This run uses the ASAP7 PDK with modified .lib files. The gates' delay, capacitance and power values were changed, so the results differ from those of the original ASAP7. The other PDK files (.lef, .gds, wire RC) are unchanged.

### src/rtl/lrck_rate_detector.sv
// Measures the I2S LRCK period in clk cycles, classifies it into rate multiple
// (x1..x8) and base family (44.1k / 48k), and qualifies the result with a lock flag.
module lrck_rate_detector #(
  parameter int CLK_HZ   = 50_000_000,
  parameter int CNT_W    = 16,
  parameter int STABLE_N = 4
) (
  input  logic             clk,
  input  logic             resetn,
  input  logic             lrck,
  output logic [1:0]       rate,
  output logic             fam_48,
  output logic             locked,
  output logic             change,
  output logic [CNT_W-1:0] period
);

  localparam int               MC_W     = $clog2(STABLE_N + 1);
  localparam logic [CNT_W-1:0] CNT_MAX  = {CNT_W{1'b1}};
  localparam logic [MC_W-1:0]  STABLE_V = MC_W'(STABLE_N);

  typedef enum logic [1:0] {
    S_IDLE = 2'd0,
    S_ACQ  = 2'd1,
    S_LOCK = 2'd2
  } state_t;

  // Class index is {rate, fam_48}, so the table runs 44.1k, 48k, 88.2k, ... 384k.
  function automatic logic [31:0] nominal_period(input logic [2:0] idx);
    logic [31:0] p;
    case (idx)
      3'd0:    p = 32'(CLK_HZ / 32'd44100);
      3'd1:    p = 32'(CLK_HZ / 32'd48000);
      3'd2:    p = 32'(CLK_HZ / 32'd88200);
      3'd3:    p = 32'(CLK_HZ / 32'd96000);
      3'd4:    p = 32'(CLK_HZ / 32'd176400);
      3'd5:    p = 32'(CLK_HZ / 32'd192000);
      3'd6:    p = 32'(CLK_HZ / 32'd352800);
      3'd7:    p = 32'(CLK_HZ / 32'd384000);
      default: p = 32'(CLK_HZ / 32'd44100);
    endcase
    return p;
  endfunction

  function automatic logic in_class(input logic [CNT_W-1:0] m, input logic [2:0] idx);
    logic [31:0] p;
    logic [31:0] mv;
    logic [31:0] d;
    p  = nominal_period(idx);
    mv = 32'(m);
    d  = (mv >= p) ? (mv - p) : (p - mv);
    return (d <= (p >> 5));
  endfunction

  logic [1:0]       sync_r;
  logic             sync_prev_r;
  logic             edge_r;
  logic [CNT_W-1:0] cnt_r;
  state_t           state_r;
  logic [MC_W-1:0]  match_cnt_r;
  logic [MC_W-1:0]  miss_cnt_r;
  logic [2:0]       cand_r;

  logic [7:0]       hit_s;
  logic [2:0]       cls_idx_s;
  logic             cls_valid_s;
  logic [2:0]       cand_nxt_s;
  logic [MC_W-1:0]  match_nxt_s;
  logic [MC_W-1:0]  miss_nxt_s;

  // Synchronise lrck, detect its rising edge and count clk cycles between edges
  always_ff @(posedge clk or negedge resetn) begin
    if (!resetn) begin
      sync_r      <= 2'b00;
      sync_prev_r <= 1'b0;
      edge_r      <= 1'b0;
      cnt_r       <= {CNT_W{1'b0}};
    end else begin
      sync_r      <= {sync_r[0], lrck};
      sync_prev_r <= sync_r[1];
      edge_r      <= sync_r[1] & ~sync_prev_r;
      if (edge_r) begin
        cnt_r <= CNT_W'(1'b1);
      end else if (cnt_r != CNT_MAX) begin
        cnt_r <= cnt_r + CNT_W'(1'b1);
      end else begin
        cnt_r <= cnt_r;
      end
    end
  end

  // Classes never overlap, so OR-ing the matching indices yields the single hit
  always_comb begin
    hit_s       = 8'd0;
    cls_idx_s   = 3'd0;
    cls_valid_s = 1'b0;
    for (int i = 0; i < 8; i++) begin
      hit_s[i]  = in_class(cnt_r, 3'(i));
      cls_idx_s = cls_idx_s | ({3{hit_s[i]}} & 3'(i));
    end
    cls_valid_s = |hit_s;
  end

  // Next candidate/match count while acquiring and next miss count while locked
  always_comb begin
    cand_nxt_s  = cand_r;
    match_nxt_s = {MC_W{1'b0}};
    miss_nxt_s  = {MC_W{1'b0}};
    if (!cls_valid_s) begin
      match_nxt_s = {MC_W{1'b0}};
    end else if (cls_idx_s == cand_r) begin
      match_nxt_s = match_cnt_r + MC_W'(1'b1);
    end else begin
      cand_nxt_s  = cls_idx_s;
      match_nxt_s = MC_W'(1'b1);
    end
    if (cls_valid_s && (cls_idx_s == {rate, fam_48})) begin
      miss_nxt_s = {MC_W{1'b0}};
    end else begin
      miss_nxt_s = miss_cnt_r + MC_W'(1'b1);
    end
  end

  // Acquire/lock state machine; every output is registered here
  always_ff @(posedge clk or negedge resetn) begin
    if (!resetn) begin
      state_r     <= S_IDLE;
      match_cnt_r <= {MC_W{1'b0}};
      miss_cnt_r  <= {MC_W{1'b0}};
      cand_r      <= 3'd0;
      rate        <= 2'b00;
      fam_48      <= 1'b0;
      locked      <= 1'b0;
      change      <= 1'b0;
      period      <= {CNT_W{1'b0}};
    end else begin
      change <= 1'b0;
      if (edge_r) begin
        case (state_r)
          S_IDLE: begin
            state_r     <= S_ACQ;
            match_cnt_r <= {MC_W{1'b0}};
          end
          S_ACQ: begin
            period      <= cnt_r;
            cand_r      <= cand_nxt_s;
            match_cnt_r <= match_nxt_s;
            if (match_nxt_s == STABLE_V) begin
              state_r    <= S_LOCK;
              rate       <= cand_nxt_s[2:1];
              fam_48     <= cand_nxt_s[0];
              locked     <= 1'b1;
              change     <= 1'b1;
              miss_cnt_r <= {MC_W{1'b0}};
            end else begin
              state_r <= S_ACQ;
            end
          end
          S_LOCK: begin
            period <= cnt_r;
            if (miss_nxt_s == STABLE_V) begin
              state_r     <= S_ACQ;
              locked      <= 1'b0;
              match_cnt_r <= {MC_W{1'b0}};
              miss_cnt_r  <= {MC_W{1'b0}};
            end else begin
              miss_cnt_r <= miss_nxt_s;
            end
          end
          default: begin
            state_r     <= S_IDLE;
            locked      <= 1'b0;
            match_cnt_r <= {MC_W{1'b0}};
            miss_cnt_r  <= {MC_W{1'b0}};
          end
        endcase
      end else if (cnt_r == CNT_MAX) begin
        // LRCK has gone quiet: drop lock but keep the last rate and period visible
        state_r     <= S_IDLE;
        locked      <= 1'b0;
        match_cnt_r <= {MC_W{1'b0}};
        miss_cnt_r  <= {MC_W{1'b0}};
      end else begin
        state_r <= state_r;
      end
    end
  end

endmodule

### config.mk
export PLATFORM = asap7
export DESIGN_NAME = lrck_rate_detector
export DESIGN_NICKNAME = d
export VERILOG_FILES = /design/src/rtl/lrck_rate_detector.sv
export SDC_FILE = /design/constraint.sdc
export NUM_CORES = 1
export LEC_CHECK = 0
export ABC_AREA = 1
export BC_NLDM_LIB_FILES = /design/modified/asap7sc7p5t_AO_RVT_FF_nldm_211120.lib /design/modified/asap7sc7p5t_INVBUF_RVT_FF_nldm_220122.lib /design/modified/asap7sc7p5t_OA_RVT_FF_nldm_211120.lib /design/modified/asap7sc7p5t_SIMPLE_RVT_FF_nldm_211120.lib /design/modified/asap7sc7p5t_SEQ_RVT_FF_nldm_220123.lib
export CORE_MARGIN = 1
export CORE_UTILIZATION = 45
export CORNER = BC
export CTS_CLUSTER_DIAMETER = 25
export DETAILED_ROUTE_END_ITERATION = 10
export DONT_BUFFER_PORTS = 1
export GPL_TIMING_DRIVEN = 0
export PLACE_DENSITY = 0.66
export SLEW_MARGIN = 20
export SYNTH_ARGS = -nofsm -noshare
export SYNTH_HDL_FRONTEND = slang
export SYNTH_SLANG_ARGS = --single-unit
export TNS_END_PERCENT = 100
### constraint.sdc
# times in ps, capacitances in fF
create_clock -name clk -period 375 [get_ports clk]
set_input_delay 75 -clock clk [delete_from_list [all_inputs] [get_ports clk]]
set_output_delay 75 -clock clk [all_outputs]
set_load 10 [all_outputs]
### asap7_excerpts/config.mk
# From asap7/config.mk (excerpt)
# A value set with ?= is a default, which the design's own settings replace.
export DONT_USE_CELLS          = *x1p*_ASAP7* *xp*_ASAP7*
export DONT_USE_CELLS          += SDF* ICG*
export MIN_ROUTING_LAYER       ?= M2
export MIN_CLK_ROUTING_LAYER   ?= M4
export MAX_ROUTING_LAYER       ?= M7
### asap7_excerpts/tech.lef
# From asap7/lef/asap7_tech_1x_201209.lef (excerpt)
LAYER M2
  TYPE ROUTING ;
  DIRECTION HORIZONTAL ;
  WIDTH 0.018 ;
  PITCH 0.045 0.036 ;
END M2
LAYER M3
  TYPE ROUTING ;
  DIRECTION VERTICAL ;
  PITCH 0.036 ;
  WIDTH 0.018 ;
END M3
LAYER M4
  TYPE ROUTING ;
  DIRECTION HORIZONTAL ;
  PITCH 0.048 ;
  WIDTH 0.024 ;
END M4
LAYER M5
  TYPE ROUTING ;
  DIRECTION VERTICAL ;
  PITCH 0.048 ;
  WIDTH 0.024 ;
END M5
LAYER M6
  TYPE ROUTING ;
  DIRECTION HORIZONTAL ;
  PITCH 0.064 ;
  WIDTH 0.032 ;
END M6
LAYER M7
  TYPE ROUTING ;
  DIRECTION VERTICAL ;
  PITCH 0.064 ;
  WIDTH 0.032 ;
  TYPE ROUTING ;
  DIRECTION VERTICAL ;
END M7
# From asap7/lef/asap7sc7p5t_28_R_1x_220121a.lef (excerpt)
SITE asap7sc7p5t
  CLASS CORE ;
  SIZE 0.054 BY 0.270 ;
END asap7sc7p5t
### asap7_excerpts/setRC.tcl
# From asap7/setRC.tcl (excerpt)
# Resistance in kohm and capacitance in fF, per um of wire. Final timing uses extracted values instead.
set_layer_rc -layer M2 -resistance 4.62311E-02 -capacitance 1.84542E-01
set_layer_rc -layer M3 -resistance 3.63251E-02 -capacitance 1.53955E-01
set_layer_rc -layer M4 -resistance 2.03083E-02 -capacitance 1.89434E-01
set_layer_rc -layer M5 -resistance 1.93005E-02 -capacitance 1.71593E-01
set_layer_rc -layer M6 -resistance 1.18619E-02 -capacitance 1.76146E-01
set_layer_rc -layer M7 -resistance 1.25311E-02 -capacitance 1.47030E-01
set_wire_rc -signal -resistance 3.23151E-02 -capacitance 1.73323E-01
set_wire_rc -clock -resistance 5.13971E-02 -capacitance 1.44549E-01
### asap7_excerpts/modified/cells.lib
/* Modified .lib (not the original ASAP7 values) */
/* An excerpt, not the whole library; the values are the modified ones that the flow read. It holds,
   for a selection of cell families, the type with the most instances after synthesis of the first
   run. It also covers part of the worst setup path after synthesis of the first run. Delay tables
   are given for some arcs of that path, cut to the rows and columns near its slews and loads. Where
   several tables fit an arc's edges, the slowest sets its delay; tables that set no delay on this
   path are left out. Further tables are examples, with their first few index points only. All files
   have the units and conditions of the first. Other cells, attributes and tables are omitted. */
/* /design/modified/asap7sc7p5t_AO_RVT_FF_nldm_211120.lib (modified) */
library (asap7sc7p5t_AO_RVT_FF_nldm_211120) {
  delay_model : table_lookup;
  capacitive_load_unit (1,ff);
  leakage_power_unit : "1pW";
  time_unit : "1ps";
  voltage_unit : "1V";
  input_threshold_pct_fall : 50;
  input_threshold_pct_rise : 50;
  nom_voltage : 0.77;
  output_threshold_pct_fall : 50;
  output_threshold_pct_rise : 50;
  slew_lower_threshold_pct_fall : 10;
  slew_lower_threshold_pct_rise : 10;
  slew_upper_threshold_pct_fall : 90;
  slew_upper_threshold_pct_rise : 90;
  lu_table_template (delay_template_7x7_x1) {
    variable_1 : input_net_transition;
    variable_2 : total_output_net_capacitance;
  }
  cell (AO21x1_ASAP7_75t_R) {
    area : 0.08748;
    leakage_power () {
      value : 66.4322;
    }
    pin (Y) {
      direction : output;
      function : "(A1 * A2) + (B)";
    }
    pin (A1) {
      direction : input;
      capacitance : 0.558007;
      rise_capacitance : 0.558007;
      fall_capacitance : 0.550437;
    }
    pin (A2) {
      direction : input;
      capacitance : 0.570756;
      rise_capacitance : 0.570756;
      fall_capacitance : 0.570601;
    }
    pin (B) {
      direction : input;
      capacitance : 0.571017;
      rise_capacitance : 0.564136;
      fall_capacitance : 0.571017;
    }
  }
  cell (AOI21x1_ASAP7_75t_R) {
    area : 0.11664;
    pin (Y) {
      direction : output;
      function : "(!A1 * !B) + (!A2 * !B)";
      timing () {
        related_pin : "B";
        timing_sense : negative_unate;
        timing_type : combinational;
        when : "(A1 * !A2)";
        cell_rise (delay_template_7x7_x1) {
          index_1 ("5, 10");
          index_2 ("0.36, 0.72");
          values ( \
            "5.0025, 5.75643", \
            "6.11802, 6.87389" \
          );
        }
      }
    }
    pin (A1) {
      direction : input;
      capacitance : 1.11581;
      rise_capacitance : 1.10095;
      fall_capacitance : 1.11581;
    }
    pin (A2) {
      direction : input;
      capacitance : 0.980793;
      rise_capacitance : 0.979956;
      fall_capacitance : 0.980793;
    }
    pin (B) {
      direction : input;
      capacitance : 1.11746;
      rise_capacitance : 1.11746;
      fall_capacitance : 1.11522;
    }
  }
}
/* /design/modified/asap7sc7p5t_INVBUF_RVT_FF_nldm_220122.lib (modified) */
library (asap7sc7p5t_INVBUF_RVT_FF_nldm_211120) {
  lu_table_template (delay_template_7x7_x1) {
    variable_1 : input_net_transition;
    variable_2 : total_output_net_capacitance;
  }
  cell (BUFx2_ASAP7_75t_R) {
    area : 0.0729;
    leakage_power () {
      value : 56.5361;
    }
    pin (Y) {
      direction : output;
      function : "A";
      timing () {
        related_pin : "A";
        timing_sense : positive_unate;
        timing_type : combinational;
        cell_fall (delay_template_7x7_x1) {
          index_1 ("5, 10, 20, 40");
          index_2 ("2.88, 5.76, 11.52");
          values ( \
            "13.1086, 16.3136, 22.1449", \
            "14.4859, 17.6663, 23.4958", \
            "17.1187, 20.3014, 26.0954", \
            "21.2212, 24.5124, 30.3825" \
          );
        }
      }
    }
    pin (A) {
      direction : input;
      capacitance : 0.54819;
      rise_capacitance : 0.54819;
      fall_capacitance : 0.547871;
    }
  }
  cell (INVx1_ASAP7_75t_R) {
    area : 0.04374;
    leakage_power () {
      value : 34.5732;
    }
    pin (Y) {
      direction : output;
      function : "!A";
      timing () {
        related_pin : "A";
        timing_sense : negative_unate;
        timing_type : combinational;
        cell_fall (delay_template_7x7_x1) {
          index_1 ("10, 20, 40, 80");
          index_2 ("1.44, 2.88");
          values ( \
            "7.38114, 10.5738", \
            "9.44899, 13.3538", \
            "12.1055, 17.3857", \
            "15.3682, 22.3395" \
          );
        }
      }
    }
    pin (A) {
      direction : input;
      capacitance : 0.676879;
      rise_capacitance : 0.676841;
      fall_capacitance : 0.676879;
    }
  }
}
/* /design/modified/asap7sc7p5t_OA_RVT_FF_nldm_211120.lib (modified) */
library (asap7sc7p5t_OA_RVT_FF_nldm_211120) {
  lu_table_template (delay_template_7x7_x1) {
    variable_1 : input_net_transition;
    variable_2 : total_output_net_capacitance;
  }
  cell (OAI21x1_ASAP7_75t_R) {
    area : 0.11664;
    leakage_power () {
      value : 62.2707;
    }
    pin (Y) {
      direction : output;
      function : "(!A1 * !A2) + (!B)";
      timing () {
        related_pin : "A2";
        timing_sense : negative_unate;
        timing_type : combinational;
        cell_rise (delay_template_7x7_x1) {
          index_1 ("5, 10");
          index_2 ("0.72, 1.44, 2.88, 5.76");
          values ( \
            "5.56442, 6.93529, 9.63169, 14.9839", \
            "6.42177, 7.81209, 10.5205, 15.8804" \
          );
        }
      }
    }
    pin (A1) {
      direction : input;
      capacitance : 1.2516;
      rise_capacitance : 1.2516;
      fall_capacitance : 1.23717;
    }
    pin (A2) {
      direction : input;
      capacitance : 1.08971;
      rise_capacitance : 1.08839;
      fall_capacitance : 1.08971;
    }
    pin (B) {
      direction : input;
      capacitance : 1.39268;
      rise_capacitance : 1.39205;
      fall_capacitance : 1.39268;
    }
  }
}
/* /design/modified/asap7sc7p5t_SIMPLE_RVT_FF_nldm_211120.lib (modified) */
library (asap7sc7p5t_SIMPLE_RVT_FF_nldm_250407) {
  lu_table_template (delay_template_7x7) {
    variable_1 : input_net_transition;
    variable_2 : total_output_net_capacitance;
  }
  power_lut_template (power_template_7x7) {
    variable_1 : input_transition_time;
    variable_2 : total_output_net_capacitance;
  }
  cell (AND2x2_ASAP7_75t_R) {
    area : 0.08748;
    cell_leakage_power : 82.2506;
    leakage_power () {
      value : 82.2506;
    }
    pin (Y) {
      direction : output;
      function : "(A * B)";
      timing () {
        related_pin : "A";
        timing_sense : positive_unate;
        timing_type : combinational;
        cell_rise (delay_template_7x7) {
          index_1 ("5, 10, 20");
          index_2 ("1.44, 2.88, 5.76");
          values ( \
            "8.79588, 10.302, 12.9001", \
            "9.38298, 10.8877, 13.4823", \
            "10.4308, 11.9434, 14.5457" \
          );
        }
      }
    }
    pin (A) {
      direction : input;
      capacitance : 0.593803;
      rise_capacitance : 0.593803;
      fall_capacitance : 0.581948;
    }
    pin (B) {
      direction : input;
      capacitance : 0.605862;
      rise_capacitance : 0.604946;
      fall_capacitance : 0.605862;
    }
  }
  cell (NAND2x1_ASAP7_75t_R) {
    area : 0.08748;
    cell_leakage_power : 43.0835;
    leakage_power () {
      value : 43.0835;
    }
    pin (Y) {
      direction : output;
      function : "(!A) + (!B)";
      internal_power () {
        related_pin : "B";
        rise_power (power_template_7x7) {
          index_1 ("5, 10, 20");
          index_2 ("0.72, 1.44");
          values ( \
            "0.414387, 0.453059", \
            "0.377946, 0.411498", \
            "0.365062, 0.385134" \
          );
        }
      }
    }
    pin (A) {
      direction : input;
      capacitance : 0.960292;
      rise_capacitance : 0.960292;
      fall_capacitance : 0.930326;
    }
    pin (B) {
      direction : input;
      capacitance : 0.961689;
      rise_capacitance : 0.960257;
      fall_capacitance : 0.961689;
    }
  }
  cell (NAND3x1_ASAP7_75t_R) {
    area : 0.16038;
    pin (Y) {
      direction : output;
      function : "(!A) + (!B) + (!C)";
      timing () {
        related_pin : "C";
        timing_sense : negative_unate;
        timing_type : combinational;
        cell_fall (delay_template_7x7) {
          index_1 ("5, 10");
          index_2 ("0.72, 1.44, 2.88");
          values ( \
            "3.4755, 4.21896, 5.67788", \
            "3.88421, 4.6639, 6.13403" \
          );
        }
      }
    }
    pin (A) {
      direction : input;
      capacitance : 1.26441;
      rise_capacitance : 1.26048;
      fall_capacitance : 1.26441;
    }
    pin (B) {
      direction : input;
      capacitance : 1.22994;
      rise_capacitance : 1.22994;
      fall_capacitance : 1.19;
    }
    pin (C) {
      direction : input;
      capacitance : 1.18673;
      rise_capacitance : 1.18673;
      fall_capacitance : 1.1425;
    }
  }
  cell (NOR2x1_ASAP7_75t_R) {
    area : 0.08748;
    cell_leakage_power : 49.084;
    leakage_power () {
      value : 49.084;
    }
    pin (Y) {
      direction : output;
      function : "(!A * !B)";
      timing () {
        related_pin : "B";
        timing_sense : negative_unate;
        timing_type : combinational;
        cell_rise (delay_template_7x7) {
          index_1 ("5, 10");
          index_2 ("0.72, 1.44");
          values ( \
            "3.46436, 4.60252", \
            "4.26343, 5.46946" \
          );
        }
      }
      internal_power () {
        related_pin : "B";
        rise_power (power_template_7x7) {
          index_1 ("5, 10");
          index_2 ("0.72, 1.44, 2.88");
          values ( \
            "1.0082, 1.0315, 1.05024", \
            "0.982299, 1.00162, 1.02709" \
          );
        }
      }
    }
    pin (A) {
      direction : input;
      capacitance : 0.958707;
      rise_capacitance : 0.92642;
      fall_capacitance : 0.958707;
    }
    pin (B) {
      direction : input;
      capacitance : 0.971687;
      rise_capacitance : 0.971687;
      fall_capacitance : 0.969962;
    }
  }
  cell (OR2x2_ASAP7_75t_R) {
    area : 0.08748;
    cell_leakage_power : 66.2154;
    leakage_power () {
      value : 66.2154;
    }
    pin (Y) {
      direction : output;
      function : "(A) + (B)";
      timing () {
        related_pin : "A";
        timing_sense : positive_unate;
        timing_type : combinational;
        cell_rise (delay_template_7x7) {
          index_1 ("5, 10");
          index_2 ("1.44, 2.88");
          values ( \
            "7.85604, 9.15145", \
            "8.71442, 10.0065" \
          );
        }
      }
    }
    pin (A) {
      direction : input;
      capacitance : 0.470778;
      rise_capacitance : 0.460439;
      fall_capacitance : 0.470778;
    }
    pin (B) {
      direction : input;
      capacitance : 0.469074;
      rise_capacitance : 0.469074;
      fall_capacitance : 0.468606;
    }
  }
  cell (TIEHIx1_ASAP7_75t_R) {
    area : 0.04374;
    cell_leakage_power : 0.622689;
    leakage_power () {
      value : 0.622689;
    }
    pin (H) {
      direction : output;
      function : "1";
    }
  }
  cell (XOR2x2_ASAP7_75t_R) {
    area : 0.16038;
    cell_leakage_power : 85.1688;
    leakage_power () {
      value : 85.1688;
    }
    pin (Y) {
      direction : output;
      function : "(A * !B) + (!A * B)";
      timing () {
        related_pin : "A";
        timing_sense : non_unate;
        timing_type : combinational;
        cell_fall (delay_template_7x7) {
          index_1 ("5, 10, 20, 40");
          index_2 ("1.44, 2.88, 5.76");
          values ( \
            "9.18696, 10.45, 12.5262", \
            "9.93945, 11.2014, 13.2766", \
            "11.5006, 12.7559, 14.8298", \
            "14.1418, 15.4358, 17.5436" \
          );
        }
      }
    }
    pin (A) {
      direction : input;
      capacitance : 1.07549;
      rise_capacitance : 0.992217;
      fall_capacitance : 1.07549;
    }
    pin (B) {
      direction : input;
      capacitance : 1.16828;
      rise_capacitance : 1.16828;
      fall_capacitance : 1.16122;
    }
  }
}
/* /design/modified/asap7sc7p5t_SEQ_RVT_FF_nldm_220123.lib (modified) */
library (asap7sc7p5t_SEQ_RVT_FF_nldm_220123) {
  lu_table_template (delay_template_7x7) {
    variable_1 : input_net_transition;
    variable_2 : total_output_net_capacitance;
  }
  power_lut_template (passive_power_template_7x1) {
    variable_1 : input_transition_time;
  }
  cell (DFFASRHQNx1_ASAP7_75t_R) {
    area : 0.37908;
    leakage_power () {
      value : 135.376;
    }
    pin (QN) {
      direction : output;
      function : "IQN";
      timing () {
        related_pin : "CLK";
        timing_sense : non_unate;
        timing_type : rising_edge;
        cell_rise (delay_template_7x7) {
          index_1 ("5, 10");
          index_2 ("1.44, 2.88, 5.76");
          values ( \
            "36.4282, 41.6749, 50.3851", \
            "37.8009, 43.0501, 51.7585" \
          );
        }
      }
    }
    pin (CLK) {
      direction : input;
      capacitance : 0.503152;
      rise_capacitance : 0.503152;
      fall_capacitance : 0.502958;
      internal_power () {
        when : "(!D * !RESETN * !SETN * !QN)";
        rise_power (passive_power_template_7x1) {
          index_1 ("5, 10");
          values ( \
            "0.478335, 0.471414" \
          );
        }
      }
    }
    pin (D) {
      direction : input;
      capacitance : 0.623429;
      rise_capacitance : 0.623429;
      fall_capacitance : 0.620511;
    }
    pin (RESETN) {
      direction : input;
      capacitance : 0.802909;
      rise_capacitance : 0.802909;
      fall_capacitance : 0.800303;
    }
    pin (SETN) {
      direction : input;
      capacitance : 1.16446;
      rise_capacitance : 1.16211;
      fall_capacitance : 1.16446;
    }
    ff (IQN,IQNN) {
      clear : "!SETN";
      clocked_on : "CLK";
      next_state : "!D";
      preset : "!RESETN";
    }
  }
}
# results with the modified .lib
# Cells and area after synthesis of the first run, for the excerpt's cell types
[synth_cell_usage]
columns = ["cell_type", "count", "total_area_um2"]
rows = [
  ["NAND2x1", 195, 17.059],
  ["NOR2x1", 121, 10.585],
  ["INVx1", 87, 3.805],
  ["NAND3x1", 84, 13.472],
  ["DFFASRHQNx1", 52, 19.712],
  ["AO21x1", 37, 3.237],
  ["XOR2x2", 28, 4.491],
  ["AND2x2", 24, 2.100],
  ["OAI21x1", 23, 2.683],
  ["AOI21x1", 22, 2.566],
  ["OR2x2", 11, 0.962],
  ["BUFx2", 10, 0.729],
  ["TIEHIx1", 1, 0.044],
  ["other types (23)", 119, 14.172],
  ["total", 814, 95.616],
]

# Cell delays on the worst setup path before layout of the first run
# No wires, ideal clock.
[synth_launch]
path_kind = "register to register"
launch_clk_at_ps = 0.0
[synth_path_arcs]
columns = ["cell_type", "pins", "edge_in_out", "input_transition_ps", "fanout", "load_cap_fF", "cell_delay_ps"]
rows = [
  ["DFFASRHQNx1", "CLK->QN", "rise->rise", 0.0, 5, 5.13, 47.1],
  ["INVx1", "A->Y", "rise->fall", 36.2, 3, 2.65, 15.8],
  ["BUFx2", "A->Y", "fall->fall", 19.6, 10, 9.09, 23.5],
  ["NAND2x1", "A->Y", "fall->rise", 21.4, 6, 5.61, 13.5],
  ["NAND2x1", "B->Y", "rise->fall", 20.2, 3, 2.86, 7.0],
  ["OAI21x1", "A2->Y", "fall->rise", 9.3, 2, 2.58, 9.8],
  ["OAI21x1", "B->Y", "rise->fall", 15.2, 1, 0.97, 6.9],
  ["NOR2x1", "B->Y", "fall->rise", 8.1, 1, 1.19, 4.7],
  ["NAND3x1", "C->Y", "rise->fall", 6.3, 1, 1.14, 4.0],
  ["NAND3x1", "C->Y", "fall->rise", 5.2, 4, 3.13, 9.0],
  ["XOR2x2", "A->Y", "rise->fall", 14.5, 1, 0.96, 10.2],
  ["NAND2x1", "B->Y", "fall->rise", 3.7, 2, 2.38, 5.3],
  ["NOR2x2", "B->Y", "rise->fall", 9.8, 3, 3.79, 5.9],
  ["NAND2x2", "B->Y", "fall->rise", 7.9, 2, 2.50, 4.5],
  ["NOR2x2", "B->Y", "rise->fall", 6.8, 1, 1.98, 4.1],
  ["NAND2x2", "B->Y", "fall->rise", 7.0, 8, 8.01, 8.2],
  ["NOR2x1", "B->Y", "rise->fall", 14.8, 1, 1.12, 5.3],
  ["AOI21x1", "B->Y", "fall->rise", 6.1, 1, 0.62, 5.8],
]
[synth_capture]
arrival_ps = 190.9
required_ps = 361.6
slack_ps = 170.7

# results with the modified .lib
==> impl_metrics.ini, run 1 <==
[sta]
setup_viol = 0
post-route-period-util_pct = 62.0
rsz0062_at_grt = no
slew_headroom_pct = 73.3
tns_ps = 0
hold_viol_final = 0
skew_ps = 2.97
fmax_ghz = 4.30
maxSlewViolCount = 0
tightestPinTransition_ps = 85.5
fin_crit_ps = 233

[power_and_ir_drop]
internal_power_w = 0.000646
powerDensity_nw_per_um2 = 10700
seq_power_share_pct = 22.7
p_comb_share_pct = 63.8
vdd_drop_max_mv = 3.66
p_leak_nw = 47.1
finalPower_w = 0.00109
switching_share_pct = 40.8
power_switching_w = 0.000445
p_clk_share_pct = 13.5

[logic_synthesis]
ys_types = 36
yosys.area.top_type = DFFASRHQNx1
netlist_top_cells_count = 195 x NAND2x1, 121 x NOR2x1, 87 x INVx1
ys.warnings.count = 1
ys_ff_latch = 52
synth_top_area_share_pct = 20.6
yosysSeqAreaShare_pct = 20.6
synth.avg_cell_area_sq_um = 0.117
synth_flop_cell = DFFASRHQNx1
synth_area_sq_um = 95.6
syn-instance-count = 814
ys_top_cells_by_area = DFFASRHQNx1 21%, NAND2x1 18%, NAND3x1 14%
synth.most_common_cell = NAND2x1
synth_async_sr_flop_share_pct = 100

[grt]
grt_max_degree = 53
grt_usage_pct = 8.92
grt_pass1_wl_um = 3140
grt-ovfl-total = 0
grt_pass1_vias = 5786

[clocking]
cts_tree = built
cts-resized-gates = 0
cts-root-buf = BUFx4
clock_sinks = 52
clockBufferDepth = 2
clock_latency_ps = 38
postCtsHoldBufs = 0
cts_setup_buffers = 0
htree_levels = 2
clk_pin_slew_worst_paths_ps = 20
cts_made_buffers = 5

[final_layout]
multi_input_area_sq_um = 68.4
area_delta_synth_final_pct = 6.76
layout-drive-gt1-share_pct = 17.6
nets = 875
ff_latch_area_sq_um = 19.7
num_antenna_cells = 0
nFillCells = 1129

[placed_design]
io_buffers = 0
finalWeightedCongestion = 0.611
hpwl_um = 1650

[routing]
routed_wl_um = 2050
route.top_layer_used = M5
routedWlPerCell_um = 2.10
via_per_inst = 6.87
m3_length_um = 1050
wl_m4_um = 161
ant_nets = 0
drtIter0Drc = 111
wl_m2_um = 820
vias = 6721
dr.pass1.iters = 2
drcViolationCount = 0

[worst_setup_path]
startpoint_type = flop
arrival_ps = 258
path_max_fanout = 10
endpoint_kind = flop
reg2reg_depth = 19
required_ps = 400
critPathKind = flop to flop

[run_status]
outcome = completed

[floorplan]
die_area_sq_um = 275
dieWidth_um = 16.6
io-pin-count = 24
core_area_sq_um = 208
fp-row-count = 53
chipHeight_um = 16.6
initial_utilization_pct = 46.0

[job]
cap_violations = 0

[hold_path]
hold_class = input port to async pin
-- layer usage --
metal / vias to the layer above / global-route usage, %
M7: - / 0
M6: 0 / 0
M5: 0 / 0.903
M4: 32 / 1.70
M3: 306 / 18.6
M2: 3770 / 21.8
M1: 2613 / -
-- sequential cells by signal, summed over array words and instances, names as in the netlist --
register and flops:
state_r 2, cand_r 3, miss_cnt_r 3, cnt_r 16, period 16, change 1
rate 2, sync_r 2, fam_48 1, match_cnt_r 3, sync_prev_r 1, edge_r 1
locked 1
-- logic make-up after synthesis --
logic type / synth area share [%]
AO/OA/AOI/OAI: 10.4
XOR/XNOR: 5.40
buffers and inverters: 7.82
flip-flops: 20.6
other: 0.0457
AND/OR/NAND/NOR: 55.7
-- power groups by stage --
stage	Combinational [W]	Clock, W	Sequential (W)
final	0.000695	0.000147	0.000248
after global routing	0.000722	0.000154	0.000249
after CTS	0.000697	0.000149	0.000248
after detailed placement	0.000695	0	0.000255
after global placement	0.000693	0	0.000254
after floorplan	0.000647	0	0.000253
-- through the flow --
step                util, %  setup WS (ps)  area [sq um]  hold WS [ps]  std cells
floorplan                 -            171          97.8          27.7        865
global route           49.1            134           102          16.9        979
finish                 49.1            142           102          19.2        979
CTS                    49.1            145           102          19.0        979
global placement       48.6            150           101          28.3        971
detailed placement     48.6            149           101          28.8        971
-- layout make-up --
class                      count  area share [%]
multi-input combinational    635            67.0
sequential                    52            19.3
inverter                      96            4.27
buffer                        30            3.06
tap                          106            3.03
tie                           52            2.23
clock buffer                   6           0.928
clock inverter                 2           0.186
-- worst max-delay path, cell delays in order (launching register included) --
cell	delay (ps)
DFFASRHQNx1	45
BUFx3	22
INVx1	35
NAND3x1	7
NAND2x1	6
INVx1	7
NAND3x1	7
NAND2x1	4
XOR2x2	11
AND2x2	8
NAND2x1	3
NOR2x1	6
NOR2x1	8
NAND3x2	9
NAND3x1	8
NAND2x1	6
NAND2x2	6
NAND2x2	7
NAND2x1	4
NAND2x1	4
-- worst paths after layout --
kind	from	to	slack, ps
setup / recovery	cnt_r[5]$_DFFE_PN0P_	state_r[1]$_DFFE_PN0P_	142
min in group clk	lrck	sync_r[0]$_DFF_PN0_	24
max in group asynchronous	resetn	cnt_r[9]$_DFFE_PN0P_	328
hold reg to reg	sync_r[0]$_DFF_PN0_	sync_r[1]$_DFF_PN0_	29
setup reg to reg	cnt_r[5]$_DFFE_PN0P_	state_r[1]$_DFFE_PN0P_	142
hold / removal	resetn	locked$_DFFE_PN0P_	19
-- placed cells by master (no fill, tap or decap), types with 2 or more instances in the layout --
cell and count:
OA211x2 2, NOR2x1 121, BUFx6f 6, BUFx3 9, NAND3x1 84, NOR3x1 7, DFFASRHQNx1 52, OR3x1 7
INVx3 3, BUFx4f 4, INVx2 7, XNOR2x2 2, OA21x2 8, AND4x1 4, AND2x2 24, OR2x2 11
BUFx2 10, XOR2x1 2, OR4x1 5, TIEHIx1 52, AO21x1 37, OAI21x1 23, AOI21x1 22, NAND2x1 195
XOR2x2 28, AND3x1 17, INVx1 87, NAND2x2 22, BUFx4 5, NOR2x2 8
Note: power is estimated with default switching activity, not from simulation.
==> inputs of run 2 (changes only) <==
--- a/config.mk
+++ b/config.mk
@@ -5,7 +5,7 @@
 export SDC_FILE = /design/constraint.sdc
 export NUM_CORES = 1
 export LEC_CHECK = 0
-export ABC_AREA = 1
+export ABC_AREA = 0
 export BC_NLDM_LIB_FILES = /design/modified/asap7sc7p5t_AO_RVT_FF_nldm_211120.lib /design/modified/asap7sc7p5t_INVBUF_RVT_FF_nldm_220122.lib /design/modified/asap7sc7p5t_OA_RVT_FF_nldm_211120.lib /design/modified/asap7sc7p5t_SIMPLE_RVT_FF_nldm_211120.lib /design/modified/asap7sc7p5t_SEQ_RVT_FF_nldm_220123.lib
 export CORE_MARGIN = 1
 export CORE_UTILIZATION = 45
==> constraint.sdc (replaced) <==
# times in ps, capacitances in fF
create_clock -name clk -period 224 [get_ports clk]
set_input_delay 44.8 -clock clk [delete_from_list [all_inputs] [get_ports clk]]
set_output_delay 44.8 -clock clk [all_outputs]
set_load 10 [all_outputs]
# results with the modified .lib
==> run 2 against run 1 <==
Compared with the run above:
- die area decreased by 16%
- critical endpoint is now state_r[0]$_DFFE_PN0P_
- clock skew increased by 0.48 ps
- the run now ends with setup timing unresolved
- first-iteration DRC count increased by 93%
- clock-buffer cell count decreased by 1
- setup slack got worse by 170 ps
- routed wire length increased by 8.5%
- via count increased by 6.0%
==> impl_metrics.ini, run 2 <==
[worst_setup_path]
required_ps = 249
arrival_ps = 278
endpoint_kind = flop
crit_chain = BUFx3 -> BUFx6f -> AND5x1 -> AO21x1 -> AO221x1 -> OA211x2 -> AO32x1 -> AOI211x1 -> BUFx6f -> BUFx6f -> AND3x1 -> OR5x1 -> AO22x1 -> OA21x2
reg2reg_depth = 14
r2r_start = cnt_r[1]$_DFFE_PN0P_
slowest_delay_ps = 43
crit_slowest_cell = DFFASRHQNx1
cp-startpoint = cnt_r[1]$_DFFE_PN0P_
path_delay_family = compound AO/OA/AOI/OAI gates
path_max_fanout = 10
startpoint_type = flop
crit_path_frequent_cell = BUFx6f
cp-endpoint = state_r[0]$_DFFE_PN0P_
crit_buf_inv = 4
critPathKind = flop to flop
reg2reg_slack_ps = -29
crit_cells = 14
rr_endpoint = state_r[0]$_DFFE_PN0P_

[run_status]
violations = setup timing
outcome = finished, violations left

[logic_synthesis]
ys.warnings.count = 1
yosysSeqAreaShare_pct = 25.1
ys_top_cells_by_area = DFFASRHQNx1 25%, AO21x1 6.5%, OA21x2 5.5%
synth_area_sq_um = 78.6
synth.avg_cell_area_sq_um = 0.122
netlist_top_cells_count = 58 x AO21x1, 57 x INVx1, 52 x DFFASRHQNx1
yosys.area.top_type = DFFASRHQNx1
synth.most_common_cell = AO21x1
synth_async_sr_flop_share_pct = 100
syn-instance-count = 646
synth_flop_cell = DFFASRHQNx1
synth_top_area_share_pct = 25.1
ys_ff_latch = 52
ys_types = 44

[power_and_ir_drop]
internal_power_w = 0.00143
power_switching_w = 0.000947
powerDensity_nw_per_um2 = 26100
p_clk_share_pct = 7.3
switching_share_pct = 39.9
p_leak_nw = 47.3
seq_power_share_pct = 21.7
vdd_drop_max_mv = 6.47
p_comb_share_pct = 71.0

[routing]
drtIter0Drc = 214
routedWlPerCell_um = 2.61
drcViolationCount = 0
via_per_inst = 8.35
vias = 7122
ant_nets = 0
routed_wl_um = 2230
dr.pass1.iters = 4

[clocking]
cts_made_buffers = 5
cts-root-buf = BUFx4
clock_sinks = 52
clock_latency_ps = 38
clk_pin_slew_worst_paths_ps = 20
clockBufferDepth = 2
cts_tree = built
htree_levels = 2

[sta]
fmax_ghz = 3.96
tns_ps = -360
skew_ps = 3.45
setup_viol = 17
postLayoutSetupSlackWorst_ps = -28.6
slew_headroom_pct = 48.7
maxSlewViolCount = 0
rsz0062_at_grt = yes
tightestPinTransition_ps = 164
fin_crit_ps = 253
post-route-period-util_pct = 113
holdWs_ps = 3.18
hold_viol_final = 0

[placed_design]
dp_cells = 793
dpl_cell_area_sq_um = 83.8
finalWeightedCongestion = 0.654
hpwl_um = 1660
io_buffers = 0

[floorplan]
dieWidth_um = 15.2
chipHeight_um = 15.2
initial_utilization_pct = 46.0
die_area_sq_um = 231
fp-row-count = 48
core_area_sq_um = 171
io-pin-count = 24

[hold_path]
hold_class = input port to flop
min_delay_path_depth = 1

[final_layout]
layout_commonest_cell = INVx1
nFillCells = 930
area_delta_synth_final_pct = 15.7
nets = 760
final_cell_mix = 55 x INVx1, 54 x AO21x1, 52 x DFFASRHQNx1, 52 x TIEHIx1, 51 x BUFx3
layout-drive-gt1-share_pct = 38.7
utilization_pct = 53.3
fin_cells = 853
design_area_sq_um = 90.9
top_regs = cnt_r (16), period (16)
num_antenna_cells = 0

[grt]
grt_max_degree = 53
grt_pass1_wl_um = 3370
grt-ovfl-total = 0
grt_pass1_vias = 6266
grt_usage_pct = 11.5

[job]
cap_violations = 0
-- run 2: what timing repair did --
| action | in CTS | in global routing |
|---|---|---|
| pin swaps | 34 | 11 |
| setup endpoints to repair | 29 | 21 |
| resized for setup | 43 | 3 |
| endpoints found under the hold margin | 53 | 0 |
| setup buffers | 43 | 9 |
| hold buffers | 2 | 0 |
| cloned | 3 | 0 |
-- run 2: worst min-delay path by stage --
stage | start | end | slack [ps]
after detailed placement | sync_r[0]$_DFF_PN0_ | sync_r[1]$_DFF_PN0_ | 29
final | lrck | sync_r[0]$_DFF_PN0_ | 3
after global placement | sync_r[0]$_DFF_PN0_ | sync_r[1]$_DFF_PN0_ | 29
after CTS | lrck | sync_r[0]$_DFF_PN0_ | 4
after global routing | lrck | sync_r[0]$_DFF_PN0_ | 1
after floorplan | sync_r[0]$_DFF_PN0_ | sync_r[1]$_DFF_PN0_ | 28
-- run 2: layout make-up --
cell class	count	area (sq um)	area share (%)
clock buffer	5	0.510	0.561
timing repair buffer	57	5.58	6.14
buffer	46	5.02	5.52
tie	52	2.27	2.50
clock inverter	2	0.146	0.160
sequential	52	19.7	21.7
inverter	58	2.60	2.85
tap	96	2.80	3.08
multi-input combinational	485	52.3	57.5
-- run 2: worst register-to-register path, stage delays in order, from the launching register on --
cell and delay [ps]:
DFFASRHQNx1 43, BUFx3 19, BUFx6f 15, AND5x1 15, AO21x1 12, AO221x1 17, OA211x2 21, AO32x1 19
AOI211x1 10, BUFx6f 13, BUFx6f 11, AND3x1 12, OR5x1 10, AO22x1 13, OA21x2 11
-- run 2: power by group through the flow --
stage               Clock [W]  Combinational, W  Sequential, W
floorplan                   0           0.00132       0.000528
global placement            0           0.00145       0.000531
detailed placement          0           0.00146       0.000532
CTS                  0.000174           0.00165       0.000517
global route         0.000184           0.00172       0.000519
finish               0.000172           0.00169       0.000517
-- run 2: routing by layer --
metal / GRT usage [%] / vias up / wire [um]
M1: - / 2521 / -
M2: 25.1 / 3886 / 708
M3: 24.9 / 618 / 1140
M4: 3.04 / 87 / 292
M5: 2.50 / 10 / 77
M6: 0 / 0 / 7
M7: 0 / - / 0
-- run 2: cell families (layout without fill, tap and decap cells) --
kind of cell	after synthesis	count (layout)	share of synthesized area [%]
AND/OR/NAND/NOR	242	242	29.3
AO/OA/AOI/OAI	221	221	32.3
buffers and inverters	108	168	8.80
flip-flops	52	52	25.1
XOR/XNOR	21	21	4.29
adder cells (fa/ha/maj)	1	1	0.167
other	1	52	0.0557
-- run 2: through the flow --
stage | setup slack, ps | total power (W)
finish | -28.6 | 0.00238
global route | -32.1 | 0.00243
CTS | -26.4 | 0.00234
floorplan | -17.1 | 0.00185
global placement | -33.0 | 0.00198
detailed placement | -34.2 | 0.00199
==> inputs of run 3 (changes only) <==
--- a/config.mk
+++ b/config.mk
@@ -15,6 +15,7 @@
 export DONT_BUFFER_PORTS = 1
 export GPL_TIMING_DRIVEN = 0
 export PLACE_DENSITY = 0.66
+export REMOVE_ABC_BUFFERS = 1
 export SLEW_MARGIN = 20
 export SYNTH_ARGS = -nofsm -noshare
 export SYNTH_HDL_FRONTEND = slang
# results with the modified .lib
==> run 3 against run 2 <==
Compared with the run above:
- the run still ends with setup timing unresolved
- largest cell class unchanged
- sequential cell count unchanged
- setup slack got worse by 4.4 ps
- largest power group unchanged
- highest routed layer is now M5
- cell area rose by 2.2%
- non-clock buffer count increased by 7
- critical endpoint is now miss_cnt_r[0]$_DFFE_PN0P_
- core utilization rose by 1.2 points
- combinational power increased by 5%
- routed wire length up 3.9%
- final cell count is 1.1% higher
- clock skew up 0.45 ps
- global-route usage increased by 0.41 points
- clock-buffer cell count is 1 higher
- die area unchanged
==> impl_metrics.ini, run 3 (synthesis gave the netlist of run 2 again) <==
[grt]
grt_usage_pct = 11.9
grt-ovfl-total = 0
grt_pass1_vias = 6421
grt_max_degree = 53
grt_pass1_wl_um = 3470

[power_and_ir_drop]
vdd_drop_max_mv = 7.82
powerDensity_nw_per_um2 = 27400
switching_share_pct = 39.0
p_leak_nw = 48.7
seq_power_share_pct = 20.2
p_clk_share_pct = 9.7
power_switching_w = 0.000992
internal_power_w = 0.00155
p_comb_share_pct = 70.1

[placed_design]
post-place-ws_ps = -116
dpl_cell_area_sq_um = 79.3
finalWeightedCongestion = 0.610
io_buffers = 0
dp_cells = 743
hpwl_um = 1390

[final_layout]
nets = 768
design_area_sq_um = 92.9
fin_cells = 862
layout-drive-gt1-share_pct = 40.3
final_cell_mix = 78 x BUFx3, 55 x INVx1, 54 x AO21x1
utilization_pct = 54.4
layout_commonest_cell = BUFx3
top_regs = cnt_r (16), period (16)
num_antenna_cells = 0
area_delta_synth_final_pct = 18.3

[routing]
vias = 7246
wl_m2_um = 726
drcViolationCount = 0
route.top_layer_used = M5
routed_wl_um = 2320
routedWlPerCell_um = 2.69
m3_length_um = 1140
via_per_inst = 8.41
dr.pass1.iters = 4
ant_nets = 0
drtIter0Drc = 287
wl_m4_um = 384

[floorplan]
initial_utilization_pct = 46.0
core_area_sq_um = 171
die_area_sq_um = 231
io-pin-count = 24
fp-row-count = 48
chipHeight_um = 15.2
dieWidth_um = 15.2

[sta]
slew_headroom_pct = 50.6
postLayoutSetupSlackWorst_ps = -33.0
post-route-period-util_pct = 115
setup_viol = 15
rsz0062_at_grt = yes
fmax_ghz = 3.89
tns_ps = -438
fin_crit_ps = 257
hold_viol_final = 0
maxSlewViolCount = 0
skew_ps = 3.90
tightestPinTransition_ps = 158

[worst_setup_path]
crit_path_frequent_cell = BUFx3
crit_chain = BUFx3 -> AND4x2 -> AOI21x1 -> OA31x2 -> AO221x1 -> OA211x2 -> AO32x1 -> AOI211x1 -> BUFx3 -> NAND3x2 -> AO32x2 -> OAI21x1
required_ps = 249
crit_slowest_cell = DFFASRHQNx1
rr_endpoint = miss_cnt_r[0]$_DFFE_PN0P_
arrival_ps = 282
startpoint_type = flop
slowest_delay_ps = 48
reg2reg_depth = 12
endpoint_kind = flop
r2r_start = cnt_r[4]$_DFFE_PN0P_
critPathKind = flop to flop
path_max_fanout = 5
reg2reg_slack_ps = -33

[clocking]
clock_sinks = 52
cts-root-buf = BUFx4
clockBufferDepth = 2
cts_made_buffers = 5
htree_levels = 2
clk_pin_slew_worst_paths_ps = 20
clock_latency_ps = 38
cts_tree = built

[run_status]
outcome = finished, violations left
violations = setup timing

[hold_path]
hold_start = lrck
whs_endpoint = sync_r[0]$_DFF_PN0_
hold_class = input port to flop
min_delay_path_depth = 1

[job]
cap_violations = 0
run 3: cell types whose count changed in the layout (fill, tap and decap cells not counted), moves of 2 or more:
cell | before | now
NOR2x1 | 20 | 18
INVx3 | 3 | 1
BUFx4f | 4 | 2
AND3x1 | 36 | 34
BUFx2 | 23 | 2
NOR2x2 | 0 | 2
BUFx3 | 51 | 78
BUFx6f | 22 | 27
BUFx12f | 3 | 1
run 3: area by class of cell:
class                      count  area, sq um
fill                         879         77.8
inverter                      58         2.60
clock buffer                   6        0.948
clock inverter                 2        0.379
timing repair buffer         110         11.4
tie                           52         2.27
tap                           96         2.80
multi-input combinational    486         52.8
sequential                    52         19.7
run 3: through the flow:
step,hold WS [ps],power (W)
5_1_grt,2.47,0.00259
3_3_place_gp,28.3,0.00192
4_1_cts,3.21,0.00246
2_1_floorplan,27.7,0.00180
6_report,3.89,0.00254
3_5_place_dp,28.1,0.00193
run 3: worst max-delay path by stage:
stage | slack [ps] | to | cells after the start | start
detailed placement | -116 | state_r[0]$_DFFE_PN0P_ | 10 | cnt_r[6]$_DFFE_PN0P_
floorplan | -71 | rate[1]$_DFFE_PN0P_ | 11 | cnt_r[7]$_DFFE_PN0P_
global route | -37 | miss_cnt_r[0]$_DFFE_PN0P_ | 12 | cnt_r[4]$_DFFE_PN0P_
global placement | -114 | state_r[0]$_DFFE_PN0P_ | 10 | cnt_r[6]$_DFFE_PN0P_
finish | -33 | miss_cnt_r[0]$_DFFE_PN0P_ | 12 | cnt_r[4]$_DFFE_PN0P_
CTS | -31 | rate[1]$_DFFE_PN0P_ | 12 | cnt_r[1]$_DFFE_PN0P_
run 3: metal layers:
layer | vias to the layer above | track usage, %
M6 | 0 | 0
M7 | - | 0
M3 | 734 | 24.5
M5 | 0 | 2.50
M1 | 2539 | -
M4 | 85 | 4.19
M2 | 3888 | 26.6
run 3: what timing repair did:
| item | CTS | global route |
|---|---|---|
| endpoints found under the setup margin | 30 | 21 |
| cloned | 1 | 1 |
| hold buffers | 2 | 0 |
| endpoints found under the hold margin | 53 | 0 |
| pin swaps | 33 | 15 |
| gates resized for setup | 18 | 14 |
| setup buffers | 90 | 19 |
run 3: power by group through the flow:
stage	sequential, W	combinational [W]	clock (W)
2_1_floorplan	0.000597	0.00120	0
3_3_place_gp	0.000622	0.00130	0
3_5_place_dp	0.000624	0.00131	0
4_1_cts	0.000520	0.00169	0.000247
5_1_grt	0.000517	0.00182	0.000257
6_report	0.000514	0.00178	0.000246
run 3: worst max-delay path, delay by kind of cell (launching register included):
family / cells / cell delay [ps]
AOI/OAI and AO/OA: 8 / 133
and+or+nand+nor: 2 / 24
buffers and inverters: 2 / 34
DFF: 1 / 48
